**src/rtl/parity_check_arbiter.sv**
```systemverilog
// Round-robin arbiter sharing one registered 8-bit parity checker between NREQ
// requesters; returns a tagged match/mismatch result and a saturating error count.
module parity_check_arbiter #(
    parameter int NREQ = 4,
    parameter int IDW  = 2,
    parameter int CNTW = 8
) (
    input  logic              clk,
    input  logic              rst,
    input  logic [NREQ-1:0]   req_valid,
    input  logic [8*NREQ-1:0] req_data,
    input  logic [NREQ-1:0]   req_pin,
    input  logic [NREQ-1:0]   req_oe,
    output logic [NREQ-1:0]   req_ready,
    output logic              res_valid,
    input  logic              res_ready,
    output logic [IDW-1:0]    res_id,
    output logic              res_match,
    output logic              res_mismatch,
    input  logic              clr_count,
    output logic [CNTW-1:0]   err_count,
    output logic              busy
);

    typedef enum logic [1:0] {
        IDLE  = 2'd0,
        CHECK = 2'd1,
        RESP  = 2'd2
    } state_t;

    function automatic logic parity8(input logic [7:0] d);
        return ^d;
    endfunction

    // oe=1 selects even parity, oe=0 odd parity
    function automatic logic parity_ok(input logic [7:0] d, input logic pin, input logic oe);
        logic pgen;
        pgen = parity8(d);
        return oe ? (pin == pgen) : (pin == ~pgen);
    endfunction

    state_t          state_r, next_s;
    logic [IDW-1:0]  rr_last_r;
    logic [7:0]      data_r;
    logic            pin_r, oe_r;
    logic            res_valid_r, res_match_r, res_mismatch_r;
    logic [IDW-1:0]  res_id_r;
    logic [CNTW-1:0] err_count_r;

    logic [IDW-1:0]  grant_id_s, idx_s;
    logic            grant_found_s, accept_s, handshake_s;
    logic [7:0]      sel_data_s;
    logic            sel_pin_s, sel_oe_s;

    // Round-robin search starting just after the last granted requester
    always_comb begin
        grant_found_s = 1'b0;
        grant_id_s    = '0;
        idx_s         = '0;
        for (int k = 1; k <= NREQ; k++) begin
            idx_s = IDW'((int'(rr_last_r) + k) % NREQ);
            if (!grant_found_s && req_valid[idx_s]) begin
                grant_found_s = 1'b1;
                grant_id_s    = idx_s;
            end else begin
                grant_found_s = grant_found_s;
            end
        end
    end

    // Route the granted requester's byte, parity bit and mode
    always_comb begin
        sel_data_s = 8'h00;
        sel_pin_s  = 1'b0;
        sel_oe_s   = 1'b0;
        for (int i = 0; i < NREQ; i++) begin
            if (grant_id_s == IDW'(i)) begin
                sel_data_s = req_data[8*i +: 8];
                sel_pin_s  = req_pin[i];
                sel_oe_s   = req_oe[i];
            end else begin
                sel_data_s = sel_data_s;
            end
        end
    end

    // Next-state logic and grant strobe
    always_comb begin
        next_s      = state_r;
        accept_s    = 1'b0;
        handshake_s = 1'b0;
        req_ready   = '0;
        case (state_r)
            IDLE: begin
                if (grant_found_s) begin
                    req_ready[grant_id_s] = 1'b1;
                    accept_s              = 1'b1;
                    next_s                = CHECK;
                end else begin
                    next_s = IDLE;
                end
            end
            CHECK: next_s = RESP;
            RESP: begin
                if (res_valid_r && res_ready) begin
                    handshake_s = 1'b1;
                    next_s      = IDLE;
                end else begin
                    next_s = RESP;
                end
            end
            default: next_s = IDLE;
        endcase
    end

    // State register
    always_ff @(posedge clk or posedge rst) begin
        if (rst) begin
            state_r <= IDLE;
        end else begin
            state_r <= next_s;
        end
    end

    // Request capture, check and result registers
    always_ff @(posedge clk or posedge rst) begin
        if (rst) begin
            rr_last_r      <= IDW'(NREQ - 1);
            data_r         <= 8'h00;
            pin_r          <= 1'b0;
            oe_r           <= 1'b0;
            res_valid_r    <= 1'b0;
            res_match_r    <= 1'b0;
            res_mismatch_r <= 1'b0;
            res_id_r       <= '0;
        end else begin
            if (accept_s) begin
                rr_last_r <= grant_id_s;
                data_r    <= sel_data_s;
                pin_r     <= sel_pin_s;
                oe_r      <= sel_oe_s;
            end else if (state_r == CHECK) begin
                res_match_r    <= parity_ok(data_r, pin_r, oe_r);
                res_mismatch_r <= ~parity_ok(data_r, pin_r, oe_r);
                res_id_r       <= rr_last_r;
                res_valid_r    <= 1'b1;
            end else if (handshake_s) begin
                res_valid_r <= 1'b0;
            end else begin
                res_valid_r <= res_valid_r;
            end
        end
    end

    // Saturating mismatch counter; clear has priority over a counted mismatch
    always_ff @(posedge clk or posedge rst) begin
        if (rst) begin
            err_count_r <= '0;
        end else if (clr_count) begin
            err_count_r <= '0;
        end else if (handshake_s && res_mismatch_r && (err_count_r != {CNTW{1'b1}})) begin
            err_count_r <= err_count_r + CNTW'(1);
        end else begin
            err_count_r <= err_count_r;
        end
    end

    assign res_valid    = res_valid_r;
    assign res_id       = res_id_r;
    assign res_match    = res_match_r;
    assign res_mismatch = res_mismatch_r;
    assign err_count    = err_count_r;
    assign busy         = (state_r != IDLE);

endmodule
```
**config.mk**
```make
export PLATFORM = ihp-sg13g2
export DESIGN_NAME = parity_check_arbiter
export DESIGN_NICKNAME = d
export VERILOG_FILES = /design/src/rtl/parity_check_arbiter.sv
export SDC_FILE = /design/constraint.sdc
export NUM_CORES = 1
export LEC_CHECK = 0
export BUFFER_PORTS_ARGS = -buffer_cell sg13g2_buf_2
export CORE_UTILIZATION = 35
export CTS_CLUSTER_DIAMETER = 60
export DETAILED_ROUTE_END_ITERATION = 8
export PLACE_DENSITY = 0.68
export SLEW_MARGIN = 20
export SYNTH_ARGS = -nofsm -noshare
export SYNTH_HDL_FRONTEND = slang
export SYNTH_SLANG_ARGS = --single-unit
```
**constraint.sdc**
```tcl
create_clock -name clk -period 1 [get_ports clk]
set_input_delay 0.15 -clock clk [delete_from_list [all_inputs] [get_ports clk]]
set_output_delay 0.15 -clock clk [all_outputs]
set_load 0.02 [all_outputs]
```
* Word-level counts from Yosys, hierarchy flattened
Index checks and enable logic that the tools add are counted.
Operators by class: reductions and logical operators 18, multiplexer cells 44, $add $sub $neg 5, multipliers 0, equality and inequality tests 8, order comparisons 6, divide/modulo/power cells 0, shift operators 0, bitwise gates (word level) 3
Operator list (count):
- 8-bit two-way mux | 6
- 1-bit two-way mux | 25
- 2-bit by 3-bit < comparator with 1-bit output, second input constant | 5
- 2-bit two-way mux | 5
- 8-bit by 1-bit adder with 8-bit output, second input constant | 1
- 1-bit binary-select mux with 2-bit select | 4
- 4-bit two-way mux | 2
- 8-bit inequality test, second input constant | 1
- 8-bit parity | 1
- 1-bit logical AND | 7
- 2-bit == test, second input constant | 3
- 2-bit one-hot mux with 3 select lines | 1
- 2-bit nonzero test | 3
- 2-bit by 1-bit adder with 2-bit output, second input constant | 2
- 2-bit adder, second input constant | 2
- 2-bit by 1-bit == test with 1-bit output, second input constant | 2
- 2-bit logical NOT | 2
- 2-bit AND reduction | 2
- 1-bit logical NOT | 3
- 1-bit inverter | 3
- 1-bit demux with 2-bit select | 1
- 1-bit == test | 2
- 2-bit by 1-bit greater-or-equal comparator with 1-bit output, second input constant | 1
Word-level totals: memories 0, memory bits (writable) 0, output and inout port bits 18, memory bits (read-only) 0, register bits after elaboration 27, latch bits 0

* Logic depth before layout (Yosys ltp)
Gate-level depths: netlist of the first run.
depth in word-level cells 19, mapped depth 7, mapped depth without buffers 6

* Worst setup path before layout of the first run
No wires, ideal clock.
kind reg-to-output, start register state_r[0], end output req_ready[2], data arrival time 0.919 ns, data required time 0.850 ns, buffers on the path 1, slack -0.069 ns, stages on the path, launching flop included 7, cells stage by stage dfrbpq_1 or2_1 or2_1 inv_1 nand2_1 buf_2 nor2_1
On the way: longest elaborated chain between the ends 2
RTL lines:
- start, declared | line 42 | state_t state_r, next_s;
- start signal, assigned | line 121 | state_r <= next_s;
- 2-bit logical NOT | line 93 | case (state_r)
- 4-bit two-way mux | line 93
- end, declared | line 14 | output logic [NREQ-1:0] req_ready,
Every way passes these cells.

* Final worst setup path of the first run
start register rr_last_r[0], end output req_ready[0]
On the way: longest elaborated chain between the ends 19, elaborated cells between the ends (all ways) 33, classes of those cells add/sub (4); order compare (2); mux (20); reduce/logical (7)
RTL lines:
- start, declared | line 43 | logic [IDW-1:0] rr_last_r;
- start signal, assigned | line 128 | rr_last_r <= IDW'(NREQ - 1);
- start signal, assigned | line 138 | rr_last_r <= grant_id_s;
- 2-bit by 1-bit adder with 2-bit output | line 61 | idx_s = IDW'((int'(rr_last_r) + k) % NREQ);
- 1-bit binary-select mux with 2-bit select | line 62 | if (!grant_found_s && req_valid[idx_s]) begin
- 1-bit two-way mux (implied by the code) | line 62
- 1-bit two-way mux | line 62
- 1-bit logical NOT | line 62
- 1-bit logical AND | line 62
- 1-bit two-way mux | line 62
- 1-bit logical NOT | line 62
- [... 3 more ...]
- 1-bit logical AND | line 62
- 2-bit two-way mux | line 62
- 2-bit by 3-bit < comparator with 1-bit output (implied by the code) or 2-bit by 1-bit greater-or-equal comparator with 1-bit output (tied branches) | line 96 | req_ready[grant_id_s] = 1'b1;
- 1-bit logical AND (implied by the code) | line 96
- 1-bit two-way mux (implied by the code) | line 96
- 1-bit demux with 2-bit select | line 96
- 4-bit two-way mux * | line 95 | if (grant_found_s) begin
- 4-bit two-way mux * | line 93
Every way passes the cells marked *; elsewhere a longest branch is shown, timed or not. The select of a mux whose other input is x is not followed.

==> results of run 1 <==
-- per-layer routing --
metal	track usage, %	vias up	routed length (um)
Metal1	-	896	-
Metal2	14.3	673	3470
Metal3	9.82	16	2940
Metal4	0	0	65
Metal5	0	-	0
-- layout make-up --
type / instances / area (um^2) / area share (%)
clock buffer: 7 / 87.1 / 2.15
sequential: 27 / 1330 / 32.7
timing repair buffer: 116 / 1120 / 27.6
inverter: 18 / 99.8 / 2.46
multi-input combinational: 131 / 1420 / 35.0
clock inverter: 1 / 5.44 / 0.134
-- what timing repair did --
action | in CTS | in global routing
pin swaps | 11 | 15
endpoints found under the setup margin | 18 | 23
setup buffers | 6 | 3
gates resized for setup | 9 | 6
-- per-stage QoR --
step | setup slack [ns] | cell area [um^2] | std cells | power, mW | setup TNS (ns)
final | -0.230 | 4050 | 300 | 4.66 | -2.07
after global routing | -0.355 | 4050 | 300 | 4.99 | -3.90
after CTS | -0.245 | 3990 | 297 | 4.67 | -2.20
after detailed placement | -0.141 | 3770 | 283 | 4.11 | -1.81
after global placement | -0.125 | 3770 | 283 | 4.08 | -1.61
after floorplan | -0.00319 | 2910 | 187 | 3.45 | -0.0223
-- state kept, by name, summed over array words and instances (netlist names) --
name	flops
pin_r	1
data_r	8
res_match	1
state_r	2
rr_last_r	2
res_valid	1
oe_r	1
err_count	8
res_id	2
res_mismatch	1
-- cells in the final DEF (no fill, tap or decap) --
cell	netlist	final
a21o_1	2	2
a21oi_1	14	14
a221oi_1	21	21
a22oi_1	1	1
and2_1	12	12
and3_1	2	2
buf_1	7	39
buf_2	3	68
buf_4	0	8
buf_8	1	8
dfrbpq_1	27	25
dfrbpq_2	0	2
inv_1	18	18
inv_2	0	1
mux2_1	1	1
nand2_1	19	18
nand2_2	0	1
nand2b_1	3	3
nand3_1	3	3
nand4_1	1	1
nor2_1	16	13
nor2_2	0	3
nor2b_1	3	2
nor2b_2	0	1
nor3_1	7	3
nor3_2	0	4
nor4_1	3	1
nor4_2	0	2
o21ai_1	6	6
or2_1	3	3
xnor2_1	14	14
-- worst paths after layout --
kind / startpoint / end / slack, ns / depth (start not counted)
worst min-delay path: res_ready / res_valid / 0.11 / 2
worst max register to register: rr_last_r[0] / pin_r / -0.14 / 7
max in group asynchronous: rst / state_r[1] / 0.52 / 3
worst max-delay path: rr_last_r[0] / req_ready[0] / -0.23 / 7
worst min register to register: res_match / res_match / 0.29 / 2
min in group asynchronous: rst / oe_r / 0.37 / 3
-- power groups by stage --
stage	Clock, mW	Sequential, mW	Combinational (mW)
after floorplan	0	2.20	1.25
after detailed placement	0	2.18	1.93
after CTS	0.446	2.16	2.06
after global routing	0.492	2.20	2.30
final	0.427	2.17	2.07
after global placement	0	2.17	1.91
-- critical path, stage by stage (launching register included) --
cell and delay [ns]:
dfrbpq_2 0.20, and2_1 0.08, o21ai_1 0.14, nand3_1 0.13, buf_4 0.11, buf_8 0.07
nor2_2 0.06, buf_8 0.08
-- kinds of logic (layout without fill, tap and decap cells) --
family	count (synthesis)	after routing	synth area share (%)
compound gates	44	44	18.2
xor+xnor	14	14	7.08
buf+inv	29	142	6.95
flops	27	27	46.1
mux	1	1	0.632
simple gates	72	72	21.0
==> results.md, run 1 <==
- Flop pwr share: between 40% and 50%
- Min Clock Period, post-route: between 1 and 1.5 ns
- Crit path launch type: flip-flop
- Syn_nets: 235
- Full die area: around 16000 um^2
- Vias per Instance: between 5 and 6
- Syn_area_per_cell: about 15 um^2
- Worst skew pair latency: 0.19 ns
- Largest net degree at the start of global routing: 9
- Port Buf Inserts: between 60 and 70
- H-tree lvl count: 2
- Combinational power share: 44.4%
- IO Pins: 66
- Core Area: roughly 7800 um^2
- CTS Buf Count: 5
- Slew headroom: 91.4%
- RSZ-0062 raised after global routing: true
- CTS tree: built
- DR iter-0 viols: between 70 and 80
- Tap Count: 0
- TritonRoute pass-1 iters: 4
- Standard-cell rows: 23
- Die width: around 130 um
- Top cell types by occurrence after synthesis: dfrbpq_1, a221oi_1, nand2_1
- Clock sinks: 27
- Root buffer cell: buf_4
- Final hold vios: 0
- HP Class: primary input to flip-flop
- Max Fclk: about 810 MHz
- Final core occ: between 50% and 60%
- Chip Height: between 100 and 150 um
- Switching Share: 28.8%
- Pins Over Slew Limit: 0
- Final worst path period share: 123%
- First-pass GRT wire length: 10400 um
- Residual DRC: 0
- Initial antenna violation count: 0
- Flops & latches, synth: 27
- Top-area cell type share of the netlist area: approximately 46%
- Psw: ~1.3 mW
- WP data arrival: around 1.1 ns
- Peak supply drop: between 0.01 and 0.015 V
- Synth unique cells: 23
- Final hold slack: between 0.1 and 0.15 ns
- Mapped Area: between 2000 and 3000 um^2
- Crit Path Max Fanout: 4
- ANT cells: 0
- Fill cells: between 400 and 500
- Outcome: finished with violations
- Pwr/cell area: 1150 nW/um^2
- Setup crit end kind: output port
- Synth area leader: dfrbpq_1
- Most common cell in the netlist: dfrbpq_1
- Sequential share of the synthesized area: between 40 and 50%
- Post-route worst setup slack: -0.230 ns
- Mapped Cells: around 190
- Max clock buf depth: 2
- Final Setup Violations: 14
- Ys Warns: 1
- Vias: 1585
- Worst-path clk slew: approximately 0.050 ns
- Clock power frac: under 10%
- Worst-margin pin slew: around 0.21 ns
- Total GRT Usage: under 10%
- DRT Wirelength: between 6000 and 7000 um
- Top FF cell, synth: dfrbpq_1
- Worst Setup Path Type: flip-flop to output port
- Hold-fix buffers at CTS: 0
- Leakage Power: 258 nW
- Total congestion overflow: 0
- Wire per inst: between 20 and 25 um
- Vias in the first global route: about 1800
- Final Skew: between 0.004 and 0.005 ns
- Initial Util: a little over a third
- Share of cells above drive strength 1: roughly 33%
- Max Cap Viol: 0
- Failing checks: negative setup slack
- Post-route ant nets: 0
- Placer Congestion: around 0.54
- Max-fanout violation count: 0
- Area contributors post-synth: dfrbpq_1, a221oi_1, xnor2_1, nand2_1, a21oi_1
- Nets: between 300 and 400
- Area Growth Syn to Fin: 41.2%
- CP required: between 0.8 and 0.9 ns
- Internal Power: around 3.3 mW
- Dpl hpwl: around 5300 um
Note: power is estimated with default switching activity, not from simulation.
==> run 2: changes to the inputs <==
--- a/config.mk
+++ b/config.mk
@@ -5,11 +5,12 @@
 export SDC_FILE = /design/constraint.sdc
 export NUM_CORES = 1
 export LEC_CHECK = 0
+export ABC_AREA = 1
 export BUFFER_PORTS_ARGS = -buffer_cell sg13g2_buf_2
 export CORE_UTILIZATION = 35
 export CTS_CLUSTER_DIAMETER = 60
 export DETAILED_ROUTE_END_ITERATION = 8
-export PLACE_DENSITY = 0.68
+export PLACE_DENSITY = 0.66
 export SLEW_MARGIN = 20
 export SYNTH_ARGS = -nofsm -noshare
 export SYNTH_HDL_FRONTEND = slang
==> results.md, run 2 <==
- Ys Warns: 1 (unchanged)
- RSZ-0062 raised after global routing: true (unchanged)
- Commonest non-fill, non-tap cells in the layout: buf_2, buf_1, nand3_1 (was buf_2, buf_1, dfrbpq_1)
- Synth area leader: dfrbpq_1 (unchanged)
- Setup crit end kind: output port (unchanged)
- Reg2Reg Depth: 16 (was 7)
- Hold path start: clr_count (was res_ready)
- Area contributors post-synth: dfrbpq_1, nand3_1, nand2_1, nor2_1, nor2b_1 (was dfrbpq_1, a221oi_1, xnor2_1, nand2_1, a21oi_1)
- TritonRoute pass-1 iters: 4 (unchanged)
- Fill cells: 535 (was 470)
- Worst-path clk slew: 0.05 ns (about the same)
- Top-area cell type share of the netlist area: 40.8% (was 46.1%)
- Dpl hpwl: 6100 um (was 5260 um)
- Final Skew: 0.00634 ns (was 0.00427 ns)
- CTS tree: built (unchanged)
- Vias in the first global route: 2148 (was 1754)
- Standard-cell rows: 25 (was 23)
- Share of cells above drive strength 1: 42.5% (was 32.7%)
- Most common cell in the netlist: nand2_1 (was dfrbpq_1)
- ANT cells: 0 (unchanged)
- Syn_nets: 299 (was 235)
- Final Setup Violations: 18 (was 14)
- Area Growth Syn to Fin: 47.5% (was 41.2%)
- Max clock buf depth: 2 (unchanged)
- Initial antenna violation count: 0 (unchanged)
- Tap Count: 0 (unchanged)
- H-tree lvl count: 2 (unchanged)
- Port Buf Inserts: 65 (unchanged)
- WHS Endpoint: err_count[7] (was res_valid)
- Post-route worst setup slack: -0.473 ns (was -0.230 ns)
- Max Fclk: 679 MHz (was 813 MHz)
- Final hold vios: 0 (unchanged)
- Chip Height: 131 um (was 126 um)
- Metal2 Wirelength: 4000 um (was 3470 um)
- Largest net degree at the start of global routing: 9 (unchanged)
- Mapped Area: 3240 um^2 (was 2870 um^2)
- Hold-fix buffers at CTS: 0 (unchanged)
- Max Cap Viol: 0 (unchanged)
- Worst hold path depth: 2 (unchanged)
- HP Class: primary input to flip-flop (unchanged)
- Reg2Reg Setup Slack: -0.45 ns (was -0.14 ns)
- Critical Path Most Common Cell: nand2_2 (was buf_8)
- Wire per inst: 20.2 um (was 21.6 um)
- Die width: 131 um (was 126 um)
- Failing checks: negative setup slack (unchanged)
- Synth unique cells: 22 (was 23)
- Worst-margin pin slew: 0.157 ns (was 0.215 ns)
- Crit-path cells: buf_8 > nand2_2 > nand2_2 > nor2_2 > nand2_1 > nand2_1 > nand2_2 > nand2_2 > nand2_2 > buf_8 > nor3_2 > buf_2 (was and2_1 > o21ai_1 > nand3_1 > buf_4 > buf_8 > nor2_2 > buf_8)
- Largest delay contributor family on the critical path: simple AND/OR/NAND/NOR gates (unchanged)
- CTS Buf Count: 5 (unchanged)
- Total GRT Usage: 6.21% (was 5.91%)
- Sequential share of the synthesized area: 40.8% (was 46.1%)
- Final worst path period share: 147% (was 123%)
- Max-fanout violation count: 0 (unchanged)
- Total congestion overflow: 0 (unchanged)
- Post-route ant nets: 0 (unchanged)
- Nets: 435 (was 347)
- Top cell types by occurrence after synthesis: nand2_1, nor2_1, nand3_1 (was dfrbpq_1, a221oi_1, nand2_1)
- CP Buf/Inv Count: 3 (unchanged)
- Post-Place Cell Area: 4280 um^2 (was 3770 um^2)
- Outcome: finished with violations (unchanged)
- Metal3 wire length: 3550 um (was 2940 um)
- Placer Congestion: 0.582 (was 0.540)
- First-pass GRT wire length: 12400 um (was 10400 um)
- Initial Util: 35.8% (was 36.6%)
- Top FF cell, synth: dfrbpq_1 (unchanged)
- DRT Wirelength: 7830 um (was 6480 um)
- Clock sinks: 27 (unchanged)
- Final hold slack: 0.117 ns (was 0.108 ns)
- RR Endpoint: data_r[0] (was pin_r)
- Final instance count without filler cells: 388 (was 300)
- IO Pins: 66 (unchanged)
- Vias per Instance: 5.10 (was 5.28)
- Area of all placed cells without fillers: 4780 um^2 (was 4050 um^2)
- Placed Cells: 362 (was 283)
- Residual DRC: 0 (unchanged)
- Slew headroom: 93.7% (was 91.4%)
- Full die area: 17200 um^2 (was 15800 um^2)
- CP max-delay cell: dfrbpq_2 (unchanged)
- Core Area: 9070 um^2 (was 7850 um^2)
- Crit Path Max Fanout: 8 (was 4)
- CP required: 0.85 ns (about the same)
- Crit path launch type: flip-flop (unchanged)
- DR iter-0 viols: 133 (was 74)
- Min Clock Period, post-route: 1.47 ns (was 1.23 ns)
- Syn_area_per_cell: 12.9 um^2 (was 15.3 um^2)
- Root buffer cell: buf_4 (unchanged)
- WP data arrival: 1.32 ns (was 1.08 ns)
- Worst skew pair latency: 0.20 ns (was 0.19 ns)
- Worst Setup Path Type: flip-flop to output port (unchanged)
- Final core occ: 52.7% (was 51.7%)
- Vias: 1979 (was 1585)
- Leading cell type in the layout, fill and taps excluded: buf_2 (unchanged)
- Flops & latches, synth: 27 (unchanged)
- Mapped Cells: 251 (was 187)
- DR WL Metal4: 282 um (was 65 um)
- Max stage delay on crit path: 0.20 ns (about the same)
- Critical R2R Launch: rr_last_r[0] (unchanged)
- Pins Over Slew Limit: 0 (unchanged)
[run 2: logic make-up (layout without fill, tap and decap cells)]
| kind of cell | count (synthesis) | in the layout | synth area share (%) |
|---|---|---|---|
| xor+xnor | 10 | 10 | 4.47 |
| flops | 27 | 27 | 40.8 |
| buf+inv | 30 | 167 | 6.54 |
| simple gates | 160 | 160 | 41.4 |
| compound gates | 24 | 24 | 6.82 |
[run 2: worst max-delay path by stage]
| stage | startpoint | endpoint | slack (ns) | cells past startpoint |
|---|---|---|---|---|
| 2_1_floorplan | rr_last_r[0] | data_r[2] | -0.20 | 14 |
| 3_3_place_gp | rr_last_r[0] | data_r[1] | -0.35 | 11 |
| 3_5_place_dp | rr_last_r[0] | data_r[1] | -0.38 | 12 |
| 4_1_cts | rr_last_r[0] | req_ready[1] | -0.48 | 12 |
| 5_1_grt | rr_last_r[0] | req_ready[2] | -0.57 | 11 |
| 6_report | rr_last_r[0] | req_ready[1] | -0.47 | 12 |
[run 2: area by class of cell]
class,count,area [um^2],area share [%]
Inverter,21,138,2.88
Clock inverter,1,5.44,0.114
Clock buffer,7,87.1,1.82
Multi-Input combinational cell,194,1900,39.8
Sequential cell,27,1330,27.8
Timing Repair Buffer,138,1320,27.6
[run 2: per-stage QoR]
| step | setup slack [ns] | TNS (ns) |
|---|---|---|
| 2_1_floorplan | -0.198 | -2.22 |
| 3_3_place_gp | -0.353 | -4.91 |
| 3_5_place_dp | -0.376 | -5.31 |
| 4_1_cts | -0.476 | -6.82 |
| 5_1_grt | -0.575 | -8.73 |
| 6_report | -0.473 | -6.64 |
[run 2: what timing repair did]
item | 4_1_cts | 5_1_grt
pin swaps | 9 | 17
hold endpoints to repair | 0 | 0
setup buffers | 13 | 11
endpoints found under the setup margin | 23 | 26
resized for setup | 29 | 37
[run 2: worst register-to-register path: stages, from the launching register on]
cell,delay [ns]
dfrbpq_2,0.20
buf_8,0.09
nand2_2,0.03
nand2_2,0.07
nor2_2,0.11
nand2_1,0.07
nand2_1,0.05
nand2_2,0.06
nand2_2,0.04
nand2_2,0.10
buf_2,0.12
nor2_2,0.08
buf_2,0.11
nand2_1,0.05
nand3_1,0.05
nor2b_1,0.04
nor2b_1,0.05
[run 2: routing by layer]
layer | part of all wire (%) | track usage [%] | up-vias
Metal4 | 3.6 | 0 | 0
Metal3 | 45 | 10.6 | 43
Metal2 | 51 | 14.8 | 838
Metal5 | 0 | 0 | -
Metal1 | - | - | 1098
Power of run 2 is left out: the tool's default activity adds up to more than one toggle a clock period on the data nets, which glitch-free logic cannot reach.
==> run 3: changes to the inputs <==
--- a/config.mk
+++ b/config.mk
@@ -7,10 +7,11 @@
 export LEC_CHECK = 0
 export ABC_AREA = 1
 export BUFFER_PORTS_ARGS = -buffer_cell sg13g2_buf_2
-export CORE_UTILIZATION = 35
+export CAP_MARGIN = 20
+export CORE_UTILIZATION = 40
 export CTS_CLUSTER_DIAMETER = 60
 export DETAILED_ROUTE_END_ITERATION = 8
-export PLACE_DENSITY = 0.66
+export PLACE_DENSITY = 0.74
 export SLEW_MARGIN = 20
 export SYNTH_ARGS = -nofsm -noshare
 export SYNTH_HDL_FRONTEND = slang
==> results.md, run 3 (synthesized netlist as in run 2, its figures left out) <==
- Outcome: finished with violations (unchanged)
- Failing checks: negative setup slack (unchanged)
- Initial Util: 41.6% (was 35.8%)
- Chip Height: 125 um (was 131 um)
- Worst-path clk slew: 0.05 ns (about the same)
- Final Setup Violations: 22 (was 18)
- Root buffer cell: buf_4 (unchanged)
- Worst Setup Path Type: flip-flop to output port (unchanged)
- Largest net degree at the start of global routing: 9 (unchanged)
- Fill cells: 406 (was 535)
- Core Area: 7800 um^2 (was 9070 um^2)
- ANT cells: 0 (unchanged)
- Max Fclk: 651 MHz (was 679 MHz)
- Final core occ: 64.0% (was 52.7%)
- Die width: 125 um (was 131 um)
- Worst hold path depth: 2 (unchanged)
- DR iter-0 viols: 78 (was 133)
- RR Endpoint: data_r[4] (was data_r[0])
- Placed Cells: 354 (was 362)
- Crit path launch type: flip-flop (unchanged)
- Hold-fix buffers at CTS: 0 (unchanged)
- Final hold vios: 0 (unchanged)
- Residual DRC: 0 (unchanged)
- Post-route ant nets: 0 (unchanged)
- Share of cells above drive strength 1: 44.9% (was 42.5%)
- Max clock buf depth: 2 (unchanged)
- Port Buf Inserts: 65 (unchanged)
- Vias: 2044 (was 1979)
- Standard-cell rows: 23 (was 25)
- Total congestion overflow: 0 (unchanged)
- DP Worst Slack: -0.399 ns (was -0.376 ns)
- Critical R2R Launch: rr_last_r[0] (unchanged)
- Post-route worst setup slack: -0.536 ns (was -0.473 ns)
- RSZ-0062 raised after global routing: true (unchanged)
- Dpl hpwl: 5890 um (was 6100 um)
- Slew headroom: 93.0% (was 93.7%)
- Multi-input gate area: 1930 um^2 (was 1900 um^2)
- DRT Wirelength: 8080 um (was 7830 um)
- First-pass GRT wire length: 12700 um (was 12400 um)
- Vias in the first global route: 2157 (was 2148)
- Setup crit end kind: output port (unchanged)
- WHS Endpoint: err_count[7] (unchanged)
- Leading cell type in the layout, fill and taps excluded: buf_2 (unchanged)
- Pins Over Slew Limit: 0 (unchanged)
- Commonest non-fill, non-tap cells in the layout: buf_2, buf_1, nand3_1 (unchanged)
- TritonRoute pass-1 iters: 4 (unchanged)
- CTS tree: built (unchanged)
- CP required: 0.85 ns (about the same)
- Reg2Reg Depth: 18 (was 16)
- Total GRT Usage: 7.07% (was 6.21%)
- Worst-margin pin slew: 0.175 ns (was 0.157 ns)
- Clock sinks: 27 (unchanged)
- Area Growth Syn to Fin: 53.9% (was 47.5%)
- Max Cap Viol: 0 (unchanged)
- Post-Place Cell Area: 4290 um^2 (was 4280 um^2)
- Final Skew: 0.00652 ns (was 0.00634 ns)
- IO Pins: 66 (unchanged)
- Wire per inst: 20.7 um (was 20.2 um)
- Worst skew pair latency: 0.20 ns (about the same)
- Vias per Instance: 5.24 (was 5.10)
- WP data arrival: 1.39 ns (was 1.32 ns)
- Full die area: 15600 um^2 (was 17200 um^2)
- Initial antenna violation count: 0 (unchanged)
- Final worst path period share: 154% (was 147%)
- HP Class: primary input to flip-flop (unchanged)
- Hold path start: clr_count (unchanged)
- DR WL Metal4: 181 um (was 282 um)
- Final instance count without filler cells: 390 (was 388)
- Area of all placed cells without fillers: 4990 um^2 (was 4780 um^2)
- Reg2Reg Setup Slack: -0.52 ns (was -0.45 ns)
- Max layer used: Metal4 (unchanged)
- Tap Count: 0 (unchanged)
- Crit Path Max Fanout: 6 (was 8)
- Nets: 437 (was 435)
- Placer Congestion: 0.591 (was 0.582)
- Area occupied by registers: 1330 um^2 (about the same)
- CTS Buf Count: 5 (unchanged)
- Max-fanout violation count: 0 (unchanged)
- Metal3 wire length: 3620 um (was 3550 um)
- Min Clock Period, post-route: 1.54 ns (was 1.47 ns)
- H-tree lvl count: 2 (unchanged)
- Metal2 Wirelength: 4280 um (was 4000 um)
[run 3: per-stage QoR]
step / TNS, ns / hold slack, ns
global placement: -4.71 / 0.294
detailed placement: -5.55 / 0.295
CTS: -6.58 / 0.102
global route: -10.31 / 0.109
finish: -7.74 / 0.119
floorplan: -2.22 / 0.203
[run 3: worst max-delay path, cell delays in order, from the launching register on]
cell,delay [ns]
dfrbpq_2,0.24
buf_8,0.10
nand2_2,0.03
nand2_2,0.05
nor2_2,0.09
nand4_1,0.19
buf_1,0.11
nand3_1,0.04
buf_4,0.10
nand2_1,0.09
nor2_2,0.06
buf_2,0.10
[run 3: routing by layer]
| layer | vias up | track usage (%) |
|---|---|---|
| Metal2 | 904 | 17.5 |
| Metal1 | 1105 | - |
| Metal5 | - | 0 |
| Metal3 | 35 | 11.5 |
| Metal4 | 0 | 0 |
[run 3: how the worst max path moves through the flow]
stage | from | to | slack [ns] | depth (start not counted)
3_5_place_dp | rr_last_r[0] | data_r[0] | -0.40 | 14
2_1_floorplan | rr_last_r[0] | data_r[2] | -0.20 | 14
3_3_place_gp | rr_last_r[0] | data_r[0] | -0.37 | 14
6_report | rr_last_r[0] | req_ready[2] | -0.54 | 11
4_1_cts | rr_last_r[0] | req_ready[3] | -0.47 | 13
5_1_grt | rr_last_r[0] | data_r[4] | -0.65 | 18
[run 3: area by class of cell]
| cell class | instances | area share (%) |
|---|---|---|
| Inverter | 21 | 2.76 |
| Clock buffer | 7 | 1.74 |
| Clock inverter | 1 | 0.109 |
| Multi-Input combinational cell | 194 | 38.6 |
| Timing Repair Buffer | 140 | 30.1 |
| Sequential cell | 27 | 26.7 |
[run 3: repair_timing]
action,4_1_cts,5_1_grt
resized for setup,34,40
setup buffers,19,11
endpoints found under the setup margin,24,28
pin swaps,11,23
Power of run 3 is left out for the same reason.
